==> src/rtl/uart_tx_arbiter.sv <==
// Packet-level two-requester arbiter in front of a single UART transmitter.
// Holds the grant for a whole packet, sequences start/busy, and inserts an idle gap.
module uart_tx_arbiter #(
  parameter int unsigned CLKS_PER_BIT   = 10417,
  parameter int unsigned GAP_BITS       = 2,
  parameter int unsigned TIMEOUT_CYCLES = 1000000
) (
  input  logic       clk,
  input  logic       reset,
  input  logic       req0_valid,
  input  logic [7:0] req0_data,
  input  logic       req0_last,
  output logic       req0_ready,
  input  logic       req1_valid,
  input  logic [7:0] req1_data,
  input  logic       req1_last,
  output logic       req1_ready,
  output logic       tx_start,
  output logic [7:0] tx_data,
  input  logic       tx_busy,
  output logic [1:0] grant,
  output logic       abort,
  output logic       busy
);

  localparam int unsigned GapCycles = GAP_BITS * CLKS_PER_BIT;
  localparam int unsigned GapW      = (GapCycles > 1) ? $clog2(GapCycles) : 1;
  localparam int unsigned ToutW     = (TIMEOUT_CYCLES > 1) ? $clog2(TIMEOUT_CYCLES) : 1;
  localparam int unsigned GapLastI  = (GapCycles == 0) ? 0 : GapCycles - 1;
  localparam int unsigned ToutLastI = (TIMEOUT_CYCLES == 0) ? 0 : TIMEOUT_CYCLES - 1;
  localparam logic [GapW-1:0]  GapLast  = GapW'(GapLastI);
  localparam logic [ToutW-1:0] ToutLast = ToutW'(ToutLastI);

  typedef enum logic [2:0] {
    StIdle,
    StAccept,
    StStart,
    StWaitBusy,
    StWaitDone,
    StGap
  } state_e;

  state_e           state_q, state_d;
  logic [1:0]       grant_q, grant_d;
  logic [7:0]       tx_data_q, tx_data_d;
  logic             last_q, last_d;
  logic             rr_q, rr_d;  // 1: requester 1 preferred on a tie
  logic             abort_q, abort_d;
  logic [ToutW-1:0] tout_q, tout_d;
  logic [GapW-1:0]  gap_q, gap_d;

  logic       acc_valid;
  logic [7:0] acc_data;
  logic       acc_last;

  always_comb begin
    acc_valid = grant_q[0] ? req0_valid : req1_valid;
    acc_data  = grant_q[0] ? req0_data  : req1_data;
    acc_last  = grant_q[0] ? req0_last  : req1_last;
  end

  always_comb begin
    state_d   = state_q;
    grant_d   = grant_q;
    tx_data_d = tx_data_q;
    last_d    = last_q;
    rr_d      = rr_q;
    abort_d   = 1'b0;
    tout_d    = tout_q;
    gap_d     = gap_q;

    unique case (state_q)
      StIdle: begin
        if (req0_valid && (!req1_valid || !rr_q)) begin
          grant_d = 2'b01;
          tout_d  = '0;
          state_d = StAccept;
        end else if (req1_valid) begin
          grant_d = 2'b10;
          tout_d  = '0;
          state_d = StAccept;
        end
      end
      StAccept: begin
        if (acc_valid) begin
          tx_data_d = acc_data;
          last_d    = acc_last;
          state_d   = StStart;
        end else if (tout_q == ToutLast) begin
          // Owner stalled mid-packet: revoke and hand preference to the other side.
          abort_d = 1'b1;
          grant_d = 2'b00;
          rr_d    = grant_q[0];
          state_d = StIdle;
        end else begin
          tout_d = tout_q + 1'b1;
        end
      end
      StStart: begin
        state_d = StWaitBusy;
      end
      StWaitBusy: begin
        if (tx_busy) begin
          state_d = StWaitDone;
        end
      end
      StWaitDone: begin
        if (!tx_busy) begin
          if (!last_q) begin
            tout_d  = '0;
            state_d = StAccept;
          end else begin
            grant_d = 2'b00;
            rr_d    = grant_q[0];
            if (GAP_BITS != 0) begin
              gap_d   = '0;
              state_d = StGap;
            end else begin
              state_d = StIdle;
            end
          end
        end
      end
      StGap: begin
        if (gap_q == GapLast) begin
          state_d = StIdle;
        end else begin
          gap_d = gap_q + 1'b1;
        end
      end
      default: begin
        state_d = StIdle;
        grant_d = 2'b00;
      end
    endcase
  end

  always_ff @(posedge clk) begin
    if (!reset) begin
      state_q   <= StIdle;
      grant_q   <= 2'b00;
      tx_data_q <= 8'h00;
      last_q    <= 1'b0;
      rr_q      <= 1'b0;
      abort_q   <= 1'b0;
      tout_q    <= '0;
      gap_q     <= '0;
    end else begin
      state_q   <= state_d;
      grant_q   <= grant_d;
      tx_data_q <= tx_data_d;
      last_q    <= last_d;
      rr_q      <= rr_d;
      abort_q   <= abort_d;
      tout_q    <= tout_d;
      gap_q     <= gap_d;
    end
  end

  assign req0_ready = (state_q == StAccept) && grant_q[0];
  assign req1_ready = (state_q == StAccept) && grant_q[1];
  assign tx_start   = (state_q == StStart);
  assign tx_data    = tx_data_q;
  assign grant      = grant_q;
  assign abort      = abort_q;
  assign busy       = (state_q != StIdle);

endmodule

==> config.mk <==
export PLATFORM = ihp-sg13g2
export DESIGN_NAME = uart_tx_arbiter
export DESIGN_NICKNAME = d
export VERILOG_FILES = /design/src/rtl/uart_tx_arbiter.sv
export SDC_FILE = /design/constraint.sdc
export NUM_CORES = 1
export LEC_CHECK = 0
export BUFFER_PORTS_ARGS = -buffer_cell sg13g2_buf_2
export CORE_MARGIN = 22
export CORE_UTILIZATION = 51
export DETAILED_ROUTE_END_ITERATION = 6
export GPL_TIMING_DRIVEN = 0
export PLACE_DENSITY = 0.73
export SLEW_MARGIN = 30
export SYNTH_ARGS = -nofsm -noshare
export SYNTH_HDL_FRONTEND = slang
export SYNTH_SLANG_ARGS = --single-unit
==> constraint.sdc <==
create_clock -name clk -period 1.26 [get_ports clk]
set_input_delay 0.063 -clock clk [delete_from_list [all_inputs] [get_ports clk]]
set_output_delay 0.063 -clock clk [all_outputs]
set_load 0.005 [all_outputs]
## Word level (Yosys, flattened, before mapping)

Index checks and enable logic that the tools add are counted.
W data, S select, Z words.

| storage, ports and cells | value |
|---|---|
| output and inout port bits | 15 |
| register bits after elaboration | 51 |
| word-level logic and storage cells | 86 |

| cells by class | value |
|---|---|
| eq/ne operators | 18 |
| bitwise gates (word level) | 3 |
| reductions and logical operators | 19 |
| multiplexer cells | 36 |
| $add $sub $neg | 2 |

Operators with widths:

| cell | count |
|---|---|
| $mux W20 | 6 |
| $pmux W20 S3 | 1 |
| $mux W15 | 3 |
| $pmux W15 S2 | 1 |
| $mux W3 | 8 |
| $add A20 B1 Y20 const B | 1 |
| $eq A20 B20 Y1 const B | 1 |
| $ne A2 B2 Y1 const B | 9 |
| $pmux W3 S6 | 1 |
| $add A15 B1 Y15 const B | 1 |
| $eq A15 B15 Y1 const B | 1 |
| $mux W2 | 6 |
| $reduce_and A6 Y1 | 2 |
| $reduce_and A5 Y1 | 2 |
| $mux W8 | 1 |
| $pmux W2 S4 | 1 |
| $mux W1 | 7 |
| $eq A3 B2 Y1 const B | 2 |
| $eq A3 B3 Y1 const B | 2 |
| $ne A3 B3 Y1 const B | 2 |
| $reduce_bool A3 Y1 | 2 |
| $reduce_or A3 Y1 | 2 |
| $reduce_and A4 Y1 | 1 |
| $reduce_bool A2 Y1 | 2 |
| other kinds (8) | 13 |

## Depth between registers and ports, before layout

Gate-level depths: netlist of run 1.

| depth | value |
|---|---|
| depth after elaboration | 5 |
| depth in mapped cells | 8 |
| depth with buffers taken out | 6 |

## Worst setup path after synthesis of run 1

Ideal clock, no wire load.

| timing path | value |
|---|---|
| kind | register -> register |
| from | reg tout_q[16] |
| to | reg tout_q[5] |
| setup time | 0.122 ns |
| arrival time | 1.257 ns |
| setup slack | -0.119 ns |
| stages on the path, launching flop included | 7 |
| clock period less this slack | 1.379 ns |
| data required time | 1.138 ns |
| cell sequence | dfrbpq_1 nand3_1 or4_1 nor4_1 nor4_2 nand3_1 mux2_1 |

| on the way | value |
|---|---|
| word-level cells in the longest chain between the ends | 3 |

RTL lines:

| element | line | RTL |
|---|---|---|
| start: declaration | 49 | `logic [ToutW-1:0] tout_q, tout_d;` |
| start signal: assignment | 155 | `tout_q <= tout_d;` |
| $eq A20 B20 Y1 | 89 | `end else if (tout_q == ToutLast) begin` |
| $ne A2 B2 Y1 (no line) | -- |  |
| $reduce_and A6 Y1 (no line) | -- |  |

No other way between the ends.
A chain may end at the register's enable or synchronous reset.

## Worst setup path after layout of run 1

| timing path | value |
|---|---|
| from | reg tout_q[19] |
| to | reg tout_q[4] |

Same word-level chain as after synthesis.

==> results of run 1 <==
[per-layer routing]
layer   wire length [um]  share of wire [%]
Metal5                25               0.19
Metal4              1110                8.4
Metal3              4840                 37
Metal2              7170                 55
[per-stage QoR]
| stage | utilization [%] | hold WS [ps] | cell area [um2] |
|---|---|---|---|
| 3_5_place_dp | 61.9 | 288 | 6220 |
| 2_1_floorplan | - | 150 | 5770 |
| 3_3_place_gp | 60.7 | 291 | 6100 |
| 6_report | 76.0 | 48.8 | 7640 |
| 5_1_grt | 76.0 | 42.2 | 7640 |
| 4_1_cts | 70.5 | 37.8 | 7080 |
[sequential cells by signal, summed over array words and instances (netlist names)]
name / flops
last_q: 1
tx_data: 8
state_q: 3
rr_q: 1
tout_q: 20
grant: 2
gap_q: 15
abort: 1
[path summary, 6_finish.rpt]
| check | startpoint | endpoint | slack, ps | cells past startpoint |
|---|---|---|---|---|
| setup / recovery | tout_q[19] | tout_q[4] | -150 | 10 |
| hold / removal | reset | rr_q | 50 | 2 |
| setup reg to reg | tout_q[19] | tout_q[4] | -150 | 10 |
| hold reg to reg | tx_data[7] | tx_data[7] | 310 | 2 |
[cell families after synthesis]
group                  after synthesis  synth area share, %
AND/OR/NAND/NOR                    171                 29.8
other                                1                0.135
buffers and inverters               29                 3.86
XOR/XNOR                            10                 2.71
AO/OA/AOI/OAI                       86                 15.2
multiplexers                         5                 1.69
flip-flops                          51                 46.6
[area by class of cell]
cell class              instances  area [um2]  area share (%)
clock inverters                 5        27.2           0.356
tie cells                      51         370            4.85
clock buffers                  11         145            1.90
repair buffers                147        1450            18.9
inverters                      13        70.8           0.927
flip-flops and latches         51        2550            33.4
plain buffers                  13         151            1.97
multi-input cells             272        2880            37.7
[report_power, final]
part           switching (uW)  internal [uW]  total, uW
Sequential               19.1           2240       2260
Combinational             238            204        442
Clock                     382            293        676
[placed cells by master, fill, tap and decap left out, types with 4 or more instances in the layout]
master,n
nor4_2,8
and2_1,11
a21oi_1,38
and3_1,5
and4_1,7
nor3_2,5
dfrbpq_1,24
nor2b_2,4
dfrbpq_2,27
a21o_1,8
inv_1,18
tiehi,51
nand4_1,11
nand3_1,16
mux2_1,5
xnor2_1,10
nand2b_1,9
buf_2,64
buf_8,14
buf_1,80
or4_1,4
nor2_1,48
o21ai_1,22
nor2b_1,11
nand3b_1,6
buf_4,11
a21oi_2,15
nand2_1,9
nor3_1,5
[worst max-delay path, stage by stage (launching register included)]
cell,delay [ps]
dfrbpq_2,190
nor2b_2,90
nand4_1,110
buf_2,110
buf_2,90
nor4_2,210
nor4_2,90
buf_2,110
buf_2,90
a21o_1,120
a21oi_2,70
[what timing repair did]
item,in CTS,in global routing
hold buffers,0,0
setup buffers,63,40
endpoints found under the setup margin,52,50
pin swaps,37,52
gates resized for setup,68,56
==> metrics.cfg, run 1 <==
[global_routing]
metal3_usage_pct = 10.3
grt_max_degree = 9
antenna_found_initial = 0
gr-usage-all-layers_pct = 7.72
gr-usage-metal2_pct = 21.7
grt_pass1_wl_mm = 19.1
grtUsagemetal4_pct = 0.388
grt_pass1_vias = 3067
grt-busiest-layer = Metal2
overflow = 0

[sta]
fmax_mhz = 710
max-slew-margin-rel_pct = 91.2
worst_slack_ps = -149
rsz0062_at_grt = yes
drv_fanout = 0
fin_setup_tns_ps = -1650
drv_slew = 0
min_period_ps = 1410
setup_violations = 24
finalCritPeriodShare_pct = 112
skew_ps = 10.9
finalHoldViolations = 0
worst_slew_pin_slew_ps = 221

[yosys]
ys_seq_elements = 51
syn_inst = 353
synth_top_area_share_pct = 46.6
avgSynthCellArea_um2 = 15.2
yosysMostFrequentCell = a21oi_1
ys_top_cells_by_count = 53 x a21oi_1, 51 x dfrbpq_1, 50 x nor2_1, 22 x o21ai_1, 16 x nand3_1
netlist_area_mm2 = 0.00536
synthFlopType = dfrbpq_1
yosys_warnings = 1
ys_seq_area_share_pct = 46.6
synth_area_leaders = dfrbpq_1 47%, a21oi_1 9.0%, nor2_1 6.8%, o21ai_1 3.7%, nand3_1 2.7%
synth_area_leader_cell = dfrbpq_1
yosysUniqueCellTypes = 29

[power_and_ir_drop]
ir_drop_v = 0.00503
p_leak_uw = 0.203
p_total_uw = 3380
powerDensity_mw_per_mm2 = 442

[min_path]
hp-class = input port to register

[critical_path]
crit_arrival_ps = 1530
startpoint_type = register
cp_max_fo = 3
worstPathRequired_ps = 1380
path_class = register to register
cp-end-kind = register

[clock_tree]
clock-sinks = 51
cts_buffers = 9
path_clk_slew_ps = 60
cts-root-buf = buf_4
clockBufferDepth = 2
htree_num_levels = 3
insertion_delay_ps = 240
cts_tree = built

[detailed_routing]
vias_per_cell = 5.96
ant_nets = 0
routed_wl_mm = 13.1
num_vias = 3354
first_iter_violations = 194
drcViolationCount = 0
wl_per_cell_um = 23.3
dr.pass1.iters = 4

[floorplan]
nWellTaps = 0
die_y_um = 147
core-area_mm2 = 0.0100
die-area_mm2 = 0.0215
boundaryPins = 38
die_x_um = 147
rows = 26
start_util_pct = 53.4

[status]
violations = negative setup slack
status = finished with violations

[run]
max_cap_violations = 0

[finish]
nets = 581
syn_to_final_growth_pct = 42.4
diodes = 0
fin_cells = 563
drive_gt1_share_pct = 27.9
fillerInstances = 434

[place]
port_buffers = 37
place_congestion = 0.528
dp.cells = 456
dp_hpwl_mm = 7.93
place_ws_ps = -574

Power figures use the tool's default switching activity.
==> run 2: changes to the inputs <==
--- a/config.mk
+++ b/config.mk
@@ -8,6 +8,7 @@
 export BUFFER_PORTS_ARGS = -buffer_cell sg13g2_buf_2
 export CORE_MARGIN = 22
 export CORE_UTILIZATION = 51
+export CTS_CLUSTER_DIAMETER = 60
 export DETAILED_ROUTE_END_ITERATION = 6
 export GPL_TIMING_DRIVEN = 0
 export PLACE_DENSITY = 0.73
@@ -15,3 +16,4 @@
 export SYNTH_ARGS = -nofsm -noshare
 export SYNTH_HDL_FRONTEND = slang
 export SYNTH_SLANG_ARGS = --single-unit
+export TNS_END_PERCENT = 1
==> metrics.cfg, run 2 (same netlist as run 1, synthesis figures left out) <==
[status]
status = finished with violations
violations = negative setup slack

[floorplan]
die-area_mm2 = 0.0215  ; unchanged
start_util_pct = 53.4  ; unchanged
nWellTaps = 0  ; unchanged
die_x_um = 147  ; unchanged
die_y_um = 147  ; unchanged
rows = 26  ; unchanged
core-area_mm2 = 0.0100  ; unchanged
boundaryPins = 38  ; unchanged

[finish]
drive_gt1_share_pct = 24.1  ; -3.8 points
fin_cells = 507  ; -9.9%
fillerInstances = 492  ; +13%
layout_commonest_cell = buf_2
diodes = 0  ; unchanged
regMostFlops = tout_q
syn_to_final_growth_pct = 30.7
nets = 527  ; -9.3%
largest_register_ffs = 20  ; unchanged
mostFrequentLayoutCells = 52 x buf_2, 51 x tiehi, 47 x nor2_1, 44 x a21oi_1, 41 x buf_1

[detailed_routing]
drt-metal2-wl_mm = 6.35  ; -11%
wl_metal4_um = 266  ; -76%
ant_nets = 0  ; unchanged
drcViolationCount = 0  ; unchanged
routed_wl_mm = 11.1  ; -16%
vias_per_cell = 5.67  ; -4.7%
num_vias = 2877  ; -14%
wl_metal3_mm = 4.48  ; -7.4%
dr.pass1.iters = 4  ; unchanged
wl_per_cell_um = 21.9  ; -6.2%
first_iter_violations = 141  ; -27%

[critical_path]
startpoint_type = register
worstPathRequired_ps = 1380  ; about the same
cp-end-kind = register
path_class = register to register
crit_slowest_cell = or4_1
cp_cell_sequence = nand3_1 > buf_4 > or2_2 > or4_1 > and4_1 > buf_8 > nand4_1 > mux2_1
crit_arrival_ps = 1490  ; -40 ps
cp_max_fo = 8  ; +5
crit_path_max_incr_delay_ps = 250  ; +40 ps

[min_path]
hp-class = input port to register

[place]
dp_hpwl_mm = 7.88  ; -0.67%
dp.cells = 456  ; unchanged
place_ws_ps = -600  ; -25.5 ps
port_buffers = 37  ; unchanged
place_congestion = 0.541  ; +2.4%

[global_routing]
grt_pass1_wl_mm = 17.3  ; -9.8%
antenna_found_initial = 0  ; unchanged
grt_max_degree = 9  ; unchanged
gr-usage-all-layers_pct = 6.94  ; -0.78 points
grt_pass1_vias = 2926  ; -4.6%
overflow = 0  ; unchanged

[clock_tree]
clock-sinks = 51  ; unchanged
cts_buffers = 9  ; unchanged
clockBufferDepth = 2  ; unchanged
insertion_delay_ps = 240  ; about the same
cts-root-buf = buf_4
cts_tree = built
htree_num_levels = 3  ; unchanged
holdBufCountCts = 0  ; unchanged
path_clk_slew_ps = 50  ; about the same

[sta]
fmax_mhz = 731  ; +3.0%
worst_slack_ps = -108  ; +41.6 ps
rsz0062_at_grt = yes
min_period_ps = 1370  ; -41.6 ps
drv_fanout = 0  ; unchanged
fin_setup_tns_ps = -1640  ; +7.57 ps
drv_slew = 0  ; unchanged
max-slew-margin-rel_pct = 89.2  ; -2.0 points
skew_ps = 6.91  ; -3.97 ps
worst_slew_pin_slew_ps = 272  ; +50.5 ps
finalCritPeriodShare_pct = 109  ; -3.3 points
finalHoldViolations = 0  ; unchanged
setup_violations = 23  ; -4.2%

[run]
max_cap_violations = 0  ; unchanged

[power_and_ir_drop]
powerDensity_mw_per_mm2 = 470  ; +6.4%
ir_drop_v = 0.00818  ; +63%
p_leak_uw = 0.225  ; +11%

-- run 2: cell count changes in the layout (fill, tap and decap cells not counted), sizes merged --
cell	before	now
buf	171	115
-- run 2: path summary, 6_finish.rpt --
kind | from | to | slack [ps] | cells past startpoint
setup / recovery | tout_q[0] | tout_q[11] | -110 | 8
hold / removal | reset | state_q[0] | 50 | 3
setup reg to reg | tout_q[0] | tout_q[11] | -110 | 8
hold reg to reg | tx_data[7] | tx_data[7] | 310 | 2
-- run 2: layout make-up --
class / count / area (um2) / share of cell area [%]
clock buffers: 9 / 131 / 1.86
plain buffers: 13 / 120 / 1.71
flip-flops and latches: 51 / 2530 / 36.1
repair buffers: 93 / 938 / 13.4
clock inverters: 5 / 27.2 / 0.388
inverters: 13 / 70.8 / 1.01
tie cells: 51 / 370 / 5.28
multi-input cells: 272 / 2820 / 40.3
-- run 2: metrics by stage --
stage	util, %	total power, uW	area (um2)	hold slack [ps]
2_1_floorplan	-	2460	5740	150
3_3_place_gp	60.4	2560	6070	291
3_5_place_dp	61.6	2580	6190	290
4_1_cts	67.4	3260	6770	46.1
5_1_grt	69.8	3410	7010	32.8
6_report	69.8	3300	7010	52.5
-- run 2: critical path, delay by kind of cell (launching register included) --
kind	cells	cell delay [ps]
simple gates	5	680
buf+inv	2	200
flops	1	210
mux	1	160
-- run 2: report_power, final --
| group | internal (uW) | switching, uW |
|---|---|---|
| logic | 186 | 214 |
| clock network | 275 | 360 |
| registers | 2240 | 23.3 |
| total | 2700 | 597 |
-- run 2: routing by layer --
| layer | vias up | global-route usage, % | part of all wire [%] |
|---|---|---|---|
| Metal5 | - | 0 | 0 |
| Metal2 | 1292 | 18.5 | 57 |
| Metal3 | 51 | 10.2 | 40 |
| Metal4 | 0 | 0.0647 | 2.4 |
| Metal1 | 1534 | - | - |
-- run 2: timing repair --
item / CTS / global route
endpoints found under the setup margin: 52 / 48
pin swaps: 23 / 18
hold endpoints to repair: 0 / 0
cloned: 0 / 0
resized for setup: 53 / 37
setup buffers: 34 / 8
==> run 3: changes to the inputs <==
--- a/config.mk
+++ b/config.mk
@@ -6,12 +6,12 @@
 export NUM_CORES = 1
 export LEC_CHECK = 0
 export BUFFER_PORTS_ARGS = -buffer_cell sg13g2_buf_2
-export CORE_MARGIN = 22
-export CORE_UTILIZATION = 51
+export CORE_MARGIN = 25
+export CORE_UTILIZATION = 41
 export CTS_CLUSTER_DIAMETER = 60
 export DETAILED_ROUTE_END_ITERATION = 6
 export GPL_TIMING_DRIVEN = 0
-export PLACE_DENSITY = 0.73
+export PLACE_DENSITY = 0.6
 export SLEW_MARGIN = 30
 export SYNTH_ARGS = -nofsm -noshare
 export SYNTH_HDL_FRONTEND = slang
==> metrics.cfg, run 3 (same netlist as run 1, synthesis figures left out) <==
[status]
status = finished with violations
violations = negative setup slack

[critical_path]
crit_slowest_cell = dfrbpq_2
startpoint_type = register
path_class = register to register
path_common_cell = mux2_1
critPathTopFamily = simple AND/OR/NAND/NOR gates
cp_cell_sequence = mux2_1 > nand3b_1 > buf_1 > and3_2 > and4_2 > buf_8 > nand4_1 > mux2_1
cp-end-kind = register
cp_num_buf_inv = 2  ; unchanged
crit_path_max_incr_delay_ps = 220  ; -30 ps
crit_arrival_ps = 1530  ; +40 ps
worstPathRequired_ps = 1380  ; about the same
cp_max_fo = 8  ; unchanged

[clock_tree]
cts_tree = built
insertion_delay_ps = 240  ; about the same
cts_buffers = 9  ; unchanged
clockBufferDepth = 2  ; unchanged
htree_num_levels = 3  ; unchanged
cts-root-buf = buf_4
path_clk_slew_ps = 50  ; about the same
clock-sinks = 51  ; unchanged

[run]
max_cap_violations = 0  ; unchanged

[finish]
layout_commonest_cell = tiehi
largest_register_ffs = 20  ; unchanged
mostFrequentLayoutCells = 51 x tiehi, 48 x buf_2, 47 x nor2_1, 44 x a21oi_1, 37 x dfrbpq_1
drive_gt1_share_pct = 23.8  ; -0.25 points
fillerInstances = 705  ; +43%
fin_util_pct = 56.9  ; -13 points
regMostFlops = tout_q
regArea_mm2 = 0.00252  ; -0.29%
syn_to_final_growth_pct = 32.2
multi_input_area_mm2 = 0.00278  ; -1.4%
nets = 524  ; -0.57%
diodes = 0  ; unchanged

[sta]
worst_slack_ps = -148  ; -40.1 ps
min_period_ps = 1410  ; +40.1 ps
hold_slack_ps = 54.2  ; +1.65 ps
max-slew-margin-rel_pct = 89.8  ; +0.68 points
rsz0062_at_grt = yes
worst_slew_pin_slew_ps = 255  ; -17.2 ps
drv_fanout = 0  ; unchanged
finalHoldViolations = 0  ; unchanged
setup_violations = 27  ; +17%
finalCritPeriodShare_pct = 112  ; +3.2 points
drv_slew = 0  ; unchanged
skew_ps = 7.28  ; +0.378 ps
fmax_mhz = 710  ; -2.8%

[detailed_routing]
drt-metal2-wl_mm = 6.56  ; +3.3%
wl_metal3_mm = 4.39  ; -2.0%
ant_nets = 0  ; unchanged
wl_metal4_um = 422  ; +59%
drcViolationCount = 0  ; unchanged
first_iter_violations = 243  ; +72%
highest_layer = Metal4
num_vias = 2869  ; -0.28%
wl_per_cell_um = 22.6  ; +3.1%
routed_wl_mm = 11.4  ; +2.5%
dr.pass1.iters = 4  ; unchanged
vias_per_cell = 5.69  ; +0.32%

[floorplan]
core-area_mm2 = 0.0125  ; +24%
die_y_um = 164  ; +12%
rows = 29  ; +12%
nWellTaps = 0  ; unchanged
die-area_mm2 = 0.0270  ; +26%
start_util_pct = 43.0  ; -10 points
boundaryPins = 38  ; unchanged
die_x_um = 164  ; +12%

[place]
place_congestion = 0.509  ; -5.8%
dp_hpwl_mm = 8.21  ; +4.2%
port_buffers = 37  ; unchanged

[global_routing]
grt_max_degree = 9  ; unchanged
grt_pass1_vias = 2803  ; -4.2%
gr-usage-all-layers_pct = 5.87  ; -1.1 points
antenna_found_initial = 0  ; unchanged
overflow = 0  ; unchanged
grt_pass1_wl_mm = 17.8  ; +3.3%

[power_and_ir_drop]
ir_drop_v = 0.00677  ; -17%
powerDensity_mw_per_mm2 = 467  ; -0.69%
p_leak_uw = 0.371  ; +65%

[min_path]
hp-class = input port to register

[run 3: cell types whose count changed in the layout (fill, tap and decap cells not counted), moves of 2 or more]
cell      before  now
buf_16         0    2
buf_2         52   48
buf_4         11   13
buf_8         11   15
nor4_1         2    5
nor4_2         7    4
dfrbpq_1      33   37
buf_1         41   34
dfrbpq_2      18   14
[run 3: final cells by class]
cell class / instances / share of cell area (%)
Tie cell: 51 / 5.22
Clock inverter: 5 / 0.384
Buffer: 15 / 2.58
Sequential cell: 51 / 35.6
Timing Repair Buffer: 88 / 14.1
Multi-Input combinational cell: 272 / 39.3
Clock buffer: 9 / 1.84
Inverter: 13 / 0.998
[run 3: final timing paths]
kind,start,endpoint,slack [ps],depth (start not counted)
max,grant[0],tout_q[11],-150,8
min,reset,rr_q,50,2
max reg2reg,grant[0],tout_q[11],-150,8
min reg2reg,tx_data[7],tx_data[7],310,2
[run 3: power breakdown]
group / switching (uW) / internal, uW
clock network: 371 / 276
registers: 23.1 / 2240
logic: 212 / 194
total: 607 / 2710
[run 3: worst reg2reg max path, delay by kind of cell, from the launching register on]
kind                   cells  stage delay (ps)
buffers and inverters      2              180
AND/OR/NAND/NOR            4              550
flip-flops                 1              220
multiplexers               2              330
[run 3: per-stage QoR]
| stage | setup slack (ps) | TNS, ps | cells | total power (uW) | instance area, um2 |
|---|---|---|---|---|---|
| 3_3_place_gp | -459 | -10890 | 440 | 2570 | 6070 |
| 4_1_cts | -115 | -1800 | 500 | 3300 | 6870 |
| 3_5_place_dp | -614 | -20020 | 456 | 2590 | 6190 |
| 5_1_grt | -238 | -5350 | 504 | 3450 | 7090 |
| 2_1_floorplan | -72.3 | -335 | 403 | 2460 | 5740 |
| 6_report | -148 | -2180 | 504 | 3310 | 7090 |
[run 3: per-layer routing]
layer | up-vias | track usage (%)
Metal1 | 1531 | -
Metal2 | 1262 | 16.1
Metal3 | 76 | 8.17
Metal4 | 0 | 0.187
Metal5 | - | 0
[run 3: timing repair]
action	in CTS	in global routing
setup buffers	31	4
resized for setup	63	32
endpoints found under the setup margin	52	49
pin swaps	24	18
hold buffers	0	0
